**src/rtl/lut_cfg_if.sv**
```systemverilog
//------------------------------------------------------------------------------
// lut_cfg_if : config-load and evaluation signals of lut_cfg_ctrl
// Revision   : 1.0  initial release
//------------------------------------------------------------------------------
`default_nettype none

interface lut_cfg_if #(
   parameter int NUM_LUTS = 4
);
   logic                    start_i;
   logic                    cfg_valid_i;
   logic                    cfg_ready_o;
   logic [15:0]             cfg_data_i;
   logic                    cfg_par_i;
   logic                    lut_valid_i;
   logic [4*NUM_LUTS-1:0]   lut_i;
   logic                    lut_valid_o;
   logic [NUM_LUTS-1:0]     lut_o;
   logic                    busy_o;
   logic                    done_o;
   logic                    err_o;

   modport master (
      output start_i, cfg_valid_i, cfg_data_i, cfg_par_i, lut_valid_i, lut_i,
      input  cfg_ready_o, lut_valid_o, lut_o, busy_o, done_o, err_o
   );

   modport slave (
      input  start_i, cfg_valid_i, cfg_data_i, cfg_par_i, lut_valid_i, lut_i,
      output cfg_ready_o, lut_valid_o, lut_o, busy_o, done_o, err_o
   );
endinterface

`default_nettype wire

```
**src/rtl/lut_cfg_ctrl.sv**
```systemverilog
//------------------------------------------------------------------------------
// lut_cfg_ctrl : loads NUM_LUTS 16-entry truth tables and evaluates them.
// Optional parity checking on config words: define LUT_CFG_PARITY_EN.
// Revision     : 1.0  initial release
//------------------------------------------------------------------------------
`default_nettype none

module lut_cfg_ctrl #(
   parameter int NUM_LUTS = 4
) (
   input  wire logic clk_i,
   input  wire logic rst_i,
   lut_cfg_if.slave  bus
);

   localparam int CNT_W = (NUM_LUTS > 1) ? $clog2(NUM_LUTS) : 1;
   localparam logic [CNT_W-1:0] C_LAST_WORD = CNT_W'(NUM_LUTS - 1);

   typedef enum logic [1:0] {
      ST_IDLE = 2'd0,
      ST_LOAD = 2'd1,
      ST_RUN  = 2'd2,
      ST_ERR  = 2'd3
   } state_t;

   state_t               r_state;
   state_t               w_state_nxt;
   logic [CNT_W-1:0]     r_cnt;
   logic [CNT_W-1:0]     w_cnt_nxt;
   logic                 w_wr_en;
   logic                 w_hs;
   logic                 w_par_err;
   logic [NUM_LUTS-1:0]  w_eval;
   logic                 w_eval_en;
   logic                 r_lut_valid;
   logic [NUM_LUTS-1:0]  r_lut;

`ifdef LUT_CFG_PARITY_EN
   assign w_par_err = ^{bus.cfg_data_i, bus.cfg_par_i};
`else
   logic w_unused_par;
   assign w_unused_par = bus.cfg_par_i;
   assign w_par_err    = 1'b0;
`endif

   assign w_hs      = bus.cfg_valid_i && (r_state == ST_LOAD);
   assign w_eval_en = bus.lut_valid_i && (r_state == ST_RUN);

   always_ff @(posedge clk_i or posedge rst_i) begin
      if (rst_i) begin
         r_state <= ST_IDLE;
         r_cnt   <= '0;
      end else begin
         r_state <= w_state_nxt;
         r_cnt   <= w_cnt_nxt;
      end
   end

   // start_i wins over a handshake on the same edge; that word is dropped.
   always_comb begin
      w_state_nxt = r_state;
      w_cnt_nxt   = r_cnt;
      w_wr_en     = 1'b0;
      case (r_state)
         ST_IDLE: begin
            if (bus.start_i) begin
               w_state_nxt = ST_LOAD;
               w_cnt_nxt   = '0;
            end
         end
         ST_LOAD: begin
            if (bus.start_i) begin
               w_cnt_nxt = '0;
            end else if (w_hs) begin
               if (w_par_err) begin
                  w_state_nxt = ST_ERR;
               end else begin
                  w_wr_en = 1'b1;
                  if (r_cnt == C_LAST_WORD) begin
                     w_state_nxt = ST_RUN;
                  end else begin
                     w_cnt_nxt = r_cnt + CNT_W'(1);
                  end
               end
            end
         end
         ST_RUN, ST_ERR: begin
            if (bus.start_i) begin
               w_state_nxt = ST_LOAD;
               w_cnt_nxt   = '0;
            end
         end
         default: begin
            w_state_nxt = ST_IDLE;
            w_cnt_nxt   = '0;
         end
      endcase
   end

   // One table register per LUT, each owning its own evaluation mux.
   for (genvar k = 0; k < NUM_LUTS; k++) begin : g_table
      logic [15:0] r_word;

      always_ff @(posedge clk_i or posedge rst_i) begin
         if (rst_i) begin
            r_word <= '0;
         end else if (w_wr_en && (r_cnt == CNT_W'(k))) begin
            r_word <= bus.cfg_data_i;
         end
      end

      assign w_eval[k] = r_word[bus.lut_i[4*k +: 4]];
   end

   always_ff @(posedge clk_i or posedge rst_i) begin
      if (rst_i) begin
         r_lut_valid <= 1'b0;
         r_lut       <= '0;
      end else begin
         r_lut_valid <= w_eval_en;
         if (w_eval_en) begin
            r_lut <= w_eval;
         end
      end
   end

   assign bus.cfg_ready_o = (r_state == ST_LOAD);
   assign bus.busy_o      = (r_state == ST_LOAD);
   assign bus.done_o      = (r_state == ST_RUN);
   assign bus.lut_valid_o = r_lut_valid;
   assign bus.lut_o       = r_lut;
`ifdef LUT_CFG_PARITY_EN
   assign bus.err_o       = (r_state == ST_ERR);
`else
   assign bus.err_o       = 1'b0;
`endif

endmodule

`default_nettype wire

```
**src/flat_wrapper.sv**
```systemverilog
// flat-port wrapper written by rule: the top's interface ports become plain ports
module lut_cfg_ctrl_flat 
#(
   parameter int NUM_LUTS = 4
)
  (clk_i, rst_i, bus_start_i, bus_cfg_valid_i, bus_cfg_data_i, bus_cfg_par_i, bus_lut_valid_i, bus_lut_i, bus_cfg_ready_o, bus_lut_valid_o, bus_lut_o, bus_busy_o, bus_done_o, bus_err_o);
  lut_cfg_if #(.NUM_LUTS(NUM_LUTS)) bus_i ();
  input  wire logic clk_i;
  input  wire logic rst_i;
  input wire logic [$bits(bus_i.start_i)-1:0] bus_start_i;
  input wire logic [$bits(bus_i.cfg_valid_i)-1:0] bus_cfg_valid_i;
  input wire logic [$bits(bus_i.cfg_data_i)-1:0] bus_cfg_data_i;
  input wire logic [$bits(bus_i.cfg_par_i)-1:0] bus_cfg_par_i;
  input wire logic [$bits(bus_i.lut_valid_i)-1:0] bus_lut_valid_i;
  input wire logic [$bits(bus_i.lut_i)-1:0] bus_lut_i;
  output wire logic [$bits(bus_i.cfg_ready_o)-1:0] bus_cfg_ready_o;
  output wire logic [$bits(bus_i.lut_valid_o)-1:0] bus_lut_valid_o;
  output wire logic [$bits(bus_i.lut_o)-1:0] bus_lut_o;
  output wire logic [$bits(bus_i.busy_o)-1:0] bus_busy_o;
  output wire logic [$bits(bus_i.done_o)-1:0] bus_done_o;
  output wire logic [$bits(bus_i.err_o)-1:0] bus_err_o;
  assign bus_i.start_i = bus_start_i;
  assign bus_i.cfg_valid_i = bus_cfg_valid_i;
  assign bus_i.cfg_data_i = bus_cfg_data_i;
  assign bus_i.cfg_par_i = bus_cfg_par_i;
  assign bus_i.lut_valid_i = bus_lut_valid_i;
  assign bus_i.lut_i = bus_lut_i;
  assign bus_cfg_ready_o = bus_i.cfg_ready_o;
  assign bus_lut_valid_o = bus_i.lut_valid_o;
  assign bus_lut_o = bus_i.lut_o;
  assign bus_busy_o = bus_i.busy_o;
  assign bus_done_o = bus_i.done_o;
  assign bus_err_o = bus_i.err_o;
  lut_cfg_ctrl #(.NUM_LUTS(NUM_LUTS)) u_core (.clk_i(clk_i), .rst_i(rst_i), .bus(bus_i));
endmodule
```
**config.mk**
```make
export PLATFORM = ihp-sg13g2
export DESIGN_NAME = lut_cfg_ctrl_flat
export DESIGN_NICKNAME = d
export VERILOG_FILES = /design/src/rtl/lut_cfg_if.sv /design/src/rtl/lut_cfg_ctrl.sv /design/src/flat_wrapper.sv
export SDC_FILE = /design/constraint.sdc
export NUM_CORES = 1
export LEC_CHECK = 0
export BUFFER_PORTS_ARGS = -buffer_cell sg13g2_buf_2
export CAP_MARGIN = 20
export CORE_UTILIZATION = 50
export CTS_CLUSTER_SIZE = 5
export DETAILED_ROUTE_END_ITERATION = 6
export PLACE_DENSITY_LB_ADDON = 0.15
export SYNTH_ARGS = -nofsm -noshare
export SYNTH_HDL_FRONTEND = slang
export SYNTH_SLANG_ARGS = --single-unit
```
**constraint.sdc**
```tcl
create_clock -name clk_i -period 3.14 [get_ports clk_i]
set_input_delay 0.628 -clock clk_i [delete_from_list [all_inputs] [get_ports clk_i]]
set_output_delay 0.628 -clock clk_i [all_outputs]
set_load 0.01 [all_outputs]
```
==> results of run 1 <==
## power by group through the flow
stage	Sequential, mW	Combinational [mW]	Clock [mW]
after detailed placement	1.87	0.479	0
after global placement	1.86	0.470	0
after CTS	1.86	0.483	0.647
final	1.86	0.478	0.635
after global routing	1.88	0.525	0.689
after floorplan	1.83	0.398	0
## worst max-delay path, delay by kind of cell (launching register included)
| family | cells | cell delay (ns) |
|---|---|---|
| simple gates | 3 | 0.94 |
| buf+inv | 1 | 0.31 |
| flops | 1 | 0.20 |
| mux | 1 | 0.20 |
## cells by family (layout without fill, tap and decap cells)
kind of cell | Yosys count | in the layout | share of synthesized area
buffers and inverters | 26 | 104 | 0.0358
multiplexers | 77 | 77 | 0.245
AND/OR/NAND/NOR | 57 | 57 | 0.0899
other | 1 | 1 | 0.00116
AO/OA/AOI/OAI | 34 | 34 | 0.0544
flip-flops | 73 | 73 | 0.573
## synth_stat cells, types with 5 or more instances
cell and n:
nand3_1 8, nor2b_1 21, dfrbpq_1 73, buf_1 11, a21oi_1 12, mux2_2 18, mux4_1 5, nand2b_1 7
nor3_1 11, inv_1 10, a22oi_1 8, o21ai_1 11, mux2_1 54
## flip-flops by register name (all words and copies together) (netlist names)
signal / flops
u_core.bus.lut_o: 4
u_core.bus.lut_valid_o: 1
u_core.g_table.r_word: 64
u_core.r_cnt: 2
u_core.r_state: 2
## metal layers
| layer | part of all wire | vias to the layer above | wire (microns) | track usage |
|---|---|---|---|---|
| Metal2 | 0.52 | 966 | 5240 | 0.163 |
| Metal3 | 0.48 | 8 | 4890 | 0.116 |
| Metal1 | - | 1179 | - | - |
| Metal4 | 0.0034 | 0 | 35 | 0 |
| Metal5 | 0 | - | 0 | 0 |
## cell type report
type | instances | share of cell area
sequential | 73 | 0.505
multi-input combinational | 168 | 0.343
inverter | 10 | 0.00768
tie | 1 | 0.00102
timing repair buffer | 70 | 0.0832
clock inverter | 7 | 0.00538
clock buffer | 17 | 0.0553
## worst paths after layout
path                       cells after the start  slack, ns                      endpoint
min reg2reg                                    1       0.32   u_core.g_table[3].r_word[6]
min                                            1       0.32   u_core.g_table[3].r_word[6]
max reg2reg                                    5       1.37   u_core.g_table[3].r_word[1]
max in group asynchronous                      6       1.78  u_core.g_table[0].r_word[13]
max                                            5       1.37   u_core.g_table[3].r_word[1]
min in group asynchronous                      3       0.75   u_core.g_table[1].r_word[6]
==> summary.md, run 1 <==
| Metric | Value |
|---|---|
| Leakage power | 367 nW |
| Share of cells above drive strength 1 | 0.246 |
| CTS root buffer | buf_4 |
| Fin. max-slew vios | 0 |
| I/O pin total | 47 |
| Hold buffer count at cts | 0 |
| Placed insts | 322 |
| Setup TNS Final | 0 ns |
| Net switching power | 514 uW |
| Gr usage total | 0.0685 |
| Total power | 2.97 mW |
| CP Cell Sequence | nor2b_2, nand2_2, nor4_1, buf_1, mux2_1 |
| Slew HR | 0.667 |
| Drt initial violations | 96 |
| Gate Count Post-Synth | 268 |
| Max cap viols | 0 |
| Placed inst area | 0.00666 sq mm |
| Antenna diodes | 0 |
| CP required | 3.35 ns |
| Fin crit share | 0.565 |
| Worst Min Path Start | u_core.g_table[3].r_word[6] |
| Final core area utilization | 0.581 |
| Synthesized area | 0.00624 sq mm |
| Synthesized Nets | 306 |
| Gate power share | 0.161 |
| Clock Latency Late Sink | 0.33 ns |
| Drt pass-1 iters | 4 |
| Reg power frac | 0.625 |
| Routed Antenna Nets | 0 |
| Setup-failing EPs final | 0 |
| RePlAce Congestion | 0.495 |
| PwrDens | 419 mW/mm^2 |
| Post-synth top area cell | dfrbpq_1 |
| Worst Setup SP | u_core.r_state[0] |
| Final non-filler cell total | 346 |
| Clock Sinks | 73 |
| Total gr overflow | 0 |
| Vias/cell | 6.22 |
| Hold_ws | 0.316 ns |
| Die Span Y | 147 microns |
| Vias in the first global route | 2321 |
| Slowest CP cell | nor4_1 |
| Final Hold Fails | 0 |
| Arr. time, crit path | 1.99 ns |
| VDD IR max | 3990 uV |
| CTS Buffer Depth | 2 |
| FMAX | 564 MHz |
| Num rows | 29 |
| Post-CTS Setup Bufs | 0 |
| Clock share of power | 0.214 |
| Critical path class | flop to flop |
| First-pass GRT wire length | 16000 microns |
| Multi-input gate area | 0.00243 sq mm |
| Core area | 0.0122 sq mm |
| Setup WS pre-CTS | 1.01 ns |
| HPWL after DPL | 7990 microns |
| CP max FO | 8 |
| FILL cells | 626 |
| Clock skew | 0.00689 ns |
| Most frequent cells in the layout | dfrbpq_1, mux2_1, buf_2 |
| Cell variety after synth | 24 |
| Failing checks | max-fanout violations |
| CTS resizes | 0 |
| Port Buffer Count | 44 |
| Tap cells | 0 |
| CTS tree | done |
| CP Capture Type | flop |
| Die Wd | 147 microns |
| Synth Warn # | 1 |
| Register area | 0.00358 sq mm |
| Final min period | 1.77 ns |
| Initial antenna violation count | 0 |
| Switching Share | 0.173 |
| Avg WL per Cell | 29.4 microns |
| Syn_area_per_cell | 23.3 sq um |
| Reg clk slew, reported paths | 0.03 ns |
| Area growth syn-to-layout | 13.6% |
| Yosys reg bits | 73 |
| Outcome | finished, violations left |
| Final Instance Area | 0.00709 sq mm |
| Pins over their fanout limit | 1 |
| Ranking of synthesized cells by area | dfrbpq_1, mux2_1, mux2_2 |
| DIE AREA | 0.0215 sq mm |
| Most common cell after layout, fill and taps aside | dfrbpq_1 |
| Worst Tran Pin Value | 0.834 ns |
| Starting Density | 0.511 |
| Area share of the leading cell type in the synthesized netlist | 0.573 |
| DR vias | 2153 |
| RSZ-0062 raised after global routing | no |
| Crit path launch type | flop |
| Reg-to-reg startpoint | u_core.r_state[0] |
| Worst min-delay path class | flop to flop |
| Dominant synthesized flop cell | dfrbpq_1 |
| Worst path max stage delay | 0.66 ns |
| Final worst slack | 1.37 ns |
| Pin count of the biggest net entering global routing | 17 |
| Final-stage net count | 379 |
| # DRC | 0 |
| Cts bufs inserted | 17 |
| H-tree depth | 4 |
| Int Power | 2.45 mW |
| Final wirelength | 10200 microns |
| Register area share after synthesis | 0.573 |
Note: power is estimated with default switching activity, not from simulation.
==> run 2: changes to the inputs <==
ABC_AREA = 1   (was default)
clock period = 1.8 ns   (was 3.14 ns; I/O delays follow)
==> summary.md, run 2 <==
| Metric | Value |
|---|---|
| FILL cells | 698 (+12%) |
| DIE AREA | 0.0222 sq mm (+3.3%) |
| Synthesized Nets | 472 (+54%) |
| Register area share after synthesis | 0.549 (-0.0240) |
| Slowest CP cell | dfrbpq_1 |
| CTS root buffer | buf_4 |
| CP Capture Type | flop |
| Drt pass-1 iters | 6 (+2) |
| Worst Tran Pin Value | 0.219 ns (-0.615 ns) |
| Final non-filler cell total | 517 (+49%) |
| Max FFs per register | 64 (unchanged) |
| RePlAce Congestion | 0.519 (+4.8%) |
| Cell variety after synth | 19 (-21%) |
| Hold buffer count at cts | 0 (unchanged) |
| Cts bufs inserted | 17 (unchanged) |
| Starting Density | 0.522 (+0.0110) |
| Worst path max stage delay | 0.19 ns (-0.47 ns) |
| CP max FO | 8 (unchanged) |
| Die Wd | 149 microns (+1.6%) |
| Gr usage total | 0.0770 (+0.00852) |
| Hold_ws | 0.195 ns (-0.121 ns) |
| Ranking of synthesized cells by area | dfrbpq_1, nand2_1, o21ai_1 |
| Core area | 0.0125 sq mm (+2.2%) |
| Die Span Y | 149 microns (+1.6%) |
| Arr. time, crit path | 1.49 ns (-0.50 ns) |
| Synthesized area | 0.00651 sq mm (+4.4%) |
| Final min period | 1.29 ns (-0.485 ns) |
| CP required | 2.01 ns (-1.34 ns) |
| Drt initial violations | 206 (+110%) |
| Final wirelength | 12000 microns (+19%) |
| Total power | 5.42 mW (+83%) |
| Share of cells above drive strength 1 | 0.135 (-0.110) |
| Final Instance Area | 0.00732 sq mm (+3.2%) |
| HPWL after DPL | 9080 microns (+14%) |
| Pin count of the biggest net entering global routing | 17 (unchanged) |
| H-tree depth | 4 (unchanged) |
| Outcome | finished, violations left |
| Fin crit share | 0.716 (+0.151) |
| Synth Warn # | 1 (unchanged) |
| CTS Buffer Depth | 2 (unchanged) |
| Most frequent cells in the layout | nand2_1, dfrbpq_1, o21ai_1 |
| Yosys reg bits | 73 (unchanged) |
| Tap cells | 0 (unchanged) |
| Area growth syn-to-layout | 12.4% |
| Largest register by flop count | u_core.g_table.r_word |
| Placed insts | 493 (+53%) |
| Placed inst area | 0.00689 sq mm (+3.4%) |
| Final-stage net count | 550 (+45%) |
| Clock Sinks | 73 (unchanged) |
| First-pass GRT wire length | 18700 microns (+17%) |
| Final Hold Fails | 0 (unchanged) |
| DR vias | 3013 (+40%) |
| CP Cell Sequence | nor2b_2, nand2_2, nor2_2, nand3b_1, buf_1, buf_1, o21ai_1 |
| Initial antenna violation count | 0 (unchanged) |
| Top cell by count, worst path | buf_1 |
| Port Buffer Count | 44 (unchanged) |
| Antenna diodes | 0 (unchanged) |
| Num rows | 29 (unchanged) |
| CTS tree | done |
| Most common cell after layout, fill and taps aside | nand2_1 |
| Critical path class | flop to flop |
| Avg WL per Cell | 23.3 microns (-21%) |
| # DRC | 0 (unchanged) |
| WP buf/inv | 2 (+1) |
| Gate Count Post-Synth | 434 (+62%) |
| Worst min-delay path class | input port to flop |
| Total gr overflow | 0 (unchanged) |
| Slew HR | 0.912 (+0.245) |
| Routed Antenna Nets | 0 (unchanged) |
| Leakage power | 356 nW (-3.0%) |
| Crit path launch type | flop |
| Failing checks | max-fanout violations |
| Dominant synthesized flop cell | dfrbpq_1 |
| I/O pin total | 47 (unchanged) |
| Clock Latency Late Sink | 0.33 ns (about the same) |
| Area share of the leading cell type in the synthesized netlist | 0.549 (-0.0240) |
| Vias in the first global route | 2968 (+28%) |
| Setup-failing EPs final | 0 (unchanged) |
| Reg clk slew, reported paths | 0.03 ns (about the same) |
| Max cap viols | 0 (unchanged) |
| Most frequent cell after synthesis | nand2_1 |
| Commonest cells post-synth | nand2_1, dfrbpq_1, o21ai_1, inv_1, nand3_1 |
| VDD IR max | 6330 uV (+59%) |
| Post-synth top area cell | dfrbpq_1 |
| Setup TNS Final | 0 ns (unchanged) |
| Pins over their fanout limit | 1 (unchanged) |
| FMAX | 776 MHz (+38%) |
| RSZ-0062 raised after global routing | no |
| PwrDens | 741 mW/mm^2 (+77%) |
| Fin. max-slew vios | 0 (unchanged) |
| CTS resizes | 0 (unchanged) |
| Post-CTS Setup Bufs | 0 (unchanged) |
| Clock skew | 0.00382 ns (-0.00307 ns) |
| Cell family with most CP delay | simple AND/OR/NAND/NOR gates |
| Vias/cell | 5.83 (-6.3%) |
| Syn_area_per_cell | 15.0 sq um (-36%) |
run 2: cell count changes after synthesis, sizes merged, moves of 5 or more:
| cell | previous run | this run |
|---|---|---|
| nor3 | 11 | 0 |
| o21ai | 11 | 72 |
| nand2 | 2 | 168 |
| inv | 10 | 40 |
| nor2b | 22 | 5 |
| mux4 | 5 | 0 |
| mux2 | 72 | 0 |
| nand3 | 8 | 30 |
| nor2 | 2 | 9 |
| a22oi | 8 | 0 |
run 2: layer usage:
metal | part of all wire | global-route usage | routed length, microns
Metal2 | 0.49 | 0.181 | 5920
Metal3 | 0.48 | 0.132 | 5830
Metal4 | 0.024 | 0 | 290
Metal5 | 0 | 0 | 0
run 2: where the power goes:
part,internal [mW],total (mW),switching [mW]
Sequential,3.17,3.42,0.254
Combinational,0.390,0.890,0.499
Clock,0.681,1.11,0.424
run 2: final timing paths:
path,startpoint,to,slack (ns),cells past startpoint
setup / recovery,u_core.r_state[0],u_core.g_table[2].r_word[2],0.51,7
hold / removal,bus_start_i,u_core.r_state[1],0.19,2
setup reg to reg,u_core.r_state[0],u_core.g_table[2].r_word[2],0.51,7
hold reg to reg,u_core.bus.lut_o[2],u_core.bus.lut_o[2],0.29,2
max in group asynchronous,rst_i,u_core.g_table[3].r_word[5],1.00,4
min in group asynchronous,rst_i,u_core.g_table[2].r_word[7],0.28,2
run 2: cell type report:
cell class                 count  area, sq um  area share
clock buffer                  17          392      0.0536
clock inverter                 7         38.1     0.00521
inverter                      40          220      0.0300
multi-input combinational    300         2420       0.331
sequential                    73         3580       0.489
tie                            1         7.26    0.000992
timing repair buffer          79          659      0.0900
run 2: cell families (layout without fill, tap and decap cells):
kind of cell / Yosys count / after routing / share of synthesized area
buffers and inverters: 60 / 143 / 0.0769
AO/OA/AOI/OAI: 80 / 80 / 0.112
flip-flops: 73 / 73 / 0.549
AND/OR/NAND/NOR: 220 / 220 / 0.261
other: 1 / 1 / 0.00112
run 2: stage by stage:
stage | setup WS (ns) | util
6_report | 0.511 | 0.587
5_1_grt | 0.405 | 0.587
4_1_cts | 0.533 | 0.587
3_5_place_dp | 0.500 | 0.552
3_3_place_gp | 0.511 | 0.552
2_1_floorplan | 0.598 | -
==> run 3: changes to the inputs <==
ABC_AREA = 0   (was 1)
clock period = 1.3 ns   (was 1.8 ns; I/O delays follow)
==> summary.md, run 3 (synthesized netlist as in run 1, its figures left out) <==
| Metric | Value |
|---|---|
| Outcome | finished, violations left |
| Failing checks | max-fanout violations |
| Final non-filler cell total | 350 (-32%) |
| Antenna diodes | 0 (unchanged) |
| Net switching power | 1.23 mW (+4.9%) |
| Worst Tran Pin Value | 0.203 ns (-0.0166 ns) |
| Metal3 wire length | 4870 microns (-16%) |
| Initial antenna violation count | 0 (unchanged) |
| Worst min-delay path class | input port to flop |
| Num rows | 29 (unchanged) |
| RSZ-0062 raised after global routing | no |
| Final Hold Fails | 0 (unchanged) |
| Drt pass-1 iters | 4 (-2) |
| CTS root buffer | buf_4 |
| Drt initial violations | 108 (-48%) |
| Most common cell after layout, fill and taps aside | dfrbpq_1 |
| First-pass GRT wire length | 15900 microns (-15%) |
| Reg clk slew, reported paths | 0.03 ns (about the same) |
| Die Wd | 147 microns (-1.6%) |
| Arr. time, crit path | 1.40 ns (-0.09 ns) |
| Vias/cell | 6.24 (+7.1%) |
| Final min period | 1.19 ns (-0.0996 ns) |
| CTS Buffer Depth | 2 (unchanged) |
| Final wirelength | 10000 microns (-17%) |
| H-tree depth | 4 (unchanged) |
| Clock skew | 0.00238 ns (-0.00144 ns) |
| Placed insts | 325 (-34%) |
| CTS tree | done |
| Total gr overflow | 0 (unchanged) |
| Placed inst area | 0.00676 sq mm (-1.9%) |
| Worst path max stage delay | 0.20 ns (about the same) |
| Largest register by flop count | u_core.g_table.r_word |
| WP buf/inv | 2 (unchanged) |
| Gr usage total | 0.0680 (-0.00899) |
| FMAX | 841 MHz (+8.4%) |
| VDD IR max | 11500 uV (+82%) |
| Leakage power | 367 nW (+3.1%) |
| Max cap viols | 0 (unchanged) |
| DRT Metal2 WL | 5090 microns (-14%) |
| Setup-failing EPs final | 0 (unchanged) |
| Share of cells above drive strength 1 | 0.291 (+0.156) |
| Critical path class | flop to flop |
| CP required | 1.51 ns (-0.50 ns) |
| Core area | 0.0122 sq mm (-2.1%) |
| Starting Density | 0.511 (-0.0110) |
| Hold buffer count at cts | 0 (unchanged) |
| Area growth syn-to-layout | 15.4% |
| Vias in the first global route | 2402 (-19%) |
| CP Cell Sequence | nor2b_2, nand2_2, nor4_2, buf_8, buf_4, mux2_2 |
| Pins over their fanout limit | 1 (unchanged) |
| Cts bufs inserted | 17 (unchanged) |
| Gate power share | 0.163 (about the same) |
| Port Buffer Count | 44 (unchanged) |
| Routed Antenna Nets | 0 (unchanged) |
| Slowest CP cell | dfrbpq_1 |
| Setup TNS Final | 0 ns (unchanged) |
| DIE AREA | 0.0215 sq mm (-3.2%) |
| I/O pin total | 47 (unchanged) |
| Crit path launch type | flop |
| DR vias | 2185 (-27%) |
| HPWL after DPL | 7850 microns (-14%) |
| Slew HR | 0.919 (+0.00663) |
| Clock share of power | 0.213 (+0.009) |
| Final-stage net count | 383 (-30%) |
| Clock Latency Late Sink | 0.33 ns (about the same) |
| Switching Share | 0.172 (-0.0453) |
| CP Capture Type | flop |
| Fin crit share | 0.915 (+0.199) |
| Avg WL per Cell | 28.6 microns (+23%) |
| CP max FO | 8 (unchanged) |
| Reg power frac | 0.624 (-0.008) |
| Fin. max-slew vios | 0 (unchanged) |
| Int Power | 5.94 mW (+40%) |
| Clock Sinks | 73 (unchanged) |
| Cell family with most CP delay | simple AND/OR/NAND/NOR gates |
| Metal4 WL | 55 microns (-81%) |
| PwrDens | 997 mW/mm^2 (+35%) |
| Max FFs per register | 64 (unchanged) |
| RePlAce Congestion | 0.514 (-0.91%) |
| Die Span Y | 147 microns (-1.6%) |
| Pin count of the biggest net entering global routing | 17 (unchanged) |
| Most frequent cells in the layout | dfrbpq_1, buf_2, mux2_1 |
| Tap cells | 0 (unchanged) |
| Final Instance Area | 0.00720 sq mm (-1.6%) |
| # DRC | 0 (unchanged) |
==> run 3: routing by layer <==
layer,global-route usage,up-vias,share of wire
Metal5,0,-,0
Metal4,0,0,0.0055
Metal3,0.118,19,0.49
Metal2,0.159,979,0.51
Metal1,-,1187,-
==> run 3: path summary, 6_finish.rpt <==
path	to	depth (start not counted)	startpoint	slack, ns
setup / recovery	u_core.g_table[1].r_word[1]	6	u_core.r_state[0]	0.11
hold / removal	u_core.r_cnt[1]	2	bus_start_i	0.12
setup reg to reg	u_core.g_table[1].r_word[1]	6	u_core.r_state[0]	0.11
hold reg to reg	u_core.g_table[3].r_word[6]	1	u_core.g_table[3].r_word[6]	0.31
max in group asynchronous	u_core.g_table[2].r_word[1]	4	rst_i	0.73
min in group asynchronous	u_core.r_cnt[0]	2	rst_i	0.19
==> run 3: per-stage QoR <==
step	total power, mW	worst slack [ns]	hold WS [ns]	utilization
6_report	7.18	0.111	0.117	0.590
3_3_place_gp	5.65	0.0975	0.305	0.553
5_1_grt	7.50	0.00405	0.0997	0.590
3_5_place_dp	5.68	0.0769	0.309	0.553
4_1_cts	7.22	0.0611	0.105	0.589
2_1_floorplan	5.37	0.0743	0.286	-
==> run 3: power by group through the flow <==
| stage | logic [mW] | clock network, mW | registers [mW] |
|---|---|---|---|
| 2_1_floorplan | 0.962 | 0 | 4.41 |
| 4_1_cts | 1.18 | 1.56 | 4.49 |
| 3_5_place_dp | 1.17 | 0 | 4.51 |
| 5_1_grt | 1.28 | 1.65 | 4.56 |
| 6_report | 1.17 | 1.53 | 4.48 |
| 3_3_place_gp | 1.15 | 0 | 4.51 |
==> run 3: repair_timing <==
item	in CTS	in global routing
resized for setup	0	1
endpoints found under the hold margin	0	0
endpoints found under the setup margin	0	15
setup buffers	0	1
==> run 3: final cells by class <==
class,count,area [sq um]
Clock buffer,17,392
Clock inverter,7,38.1
Fill cell,601,5010
Inverter,10,56.2
Multi-Input combinational cell,168,2430
Sequential cell,73,3580
Tie cell,1,7.26
Timing Repair Buffer,74,699
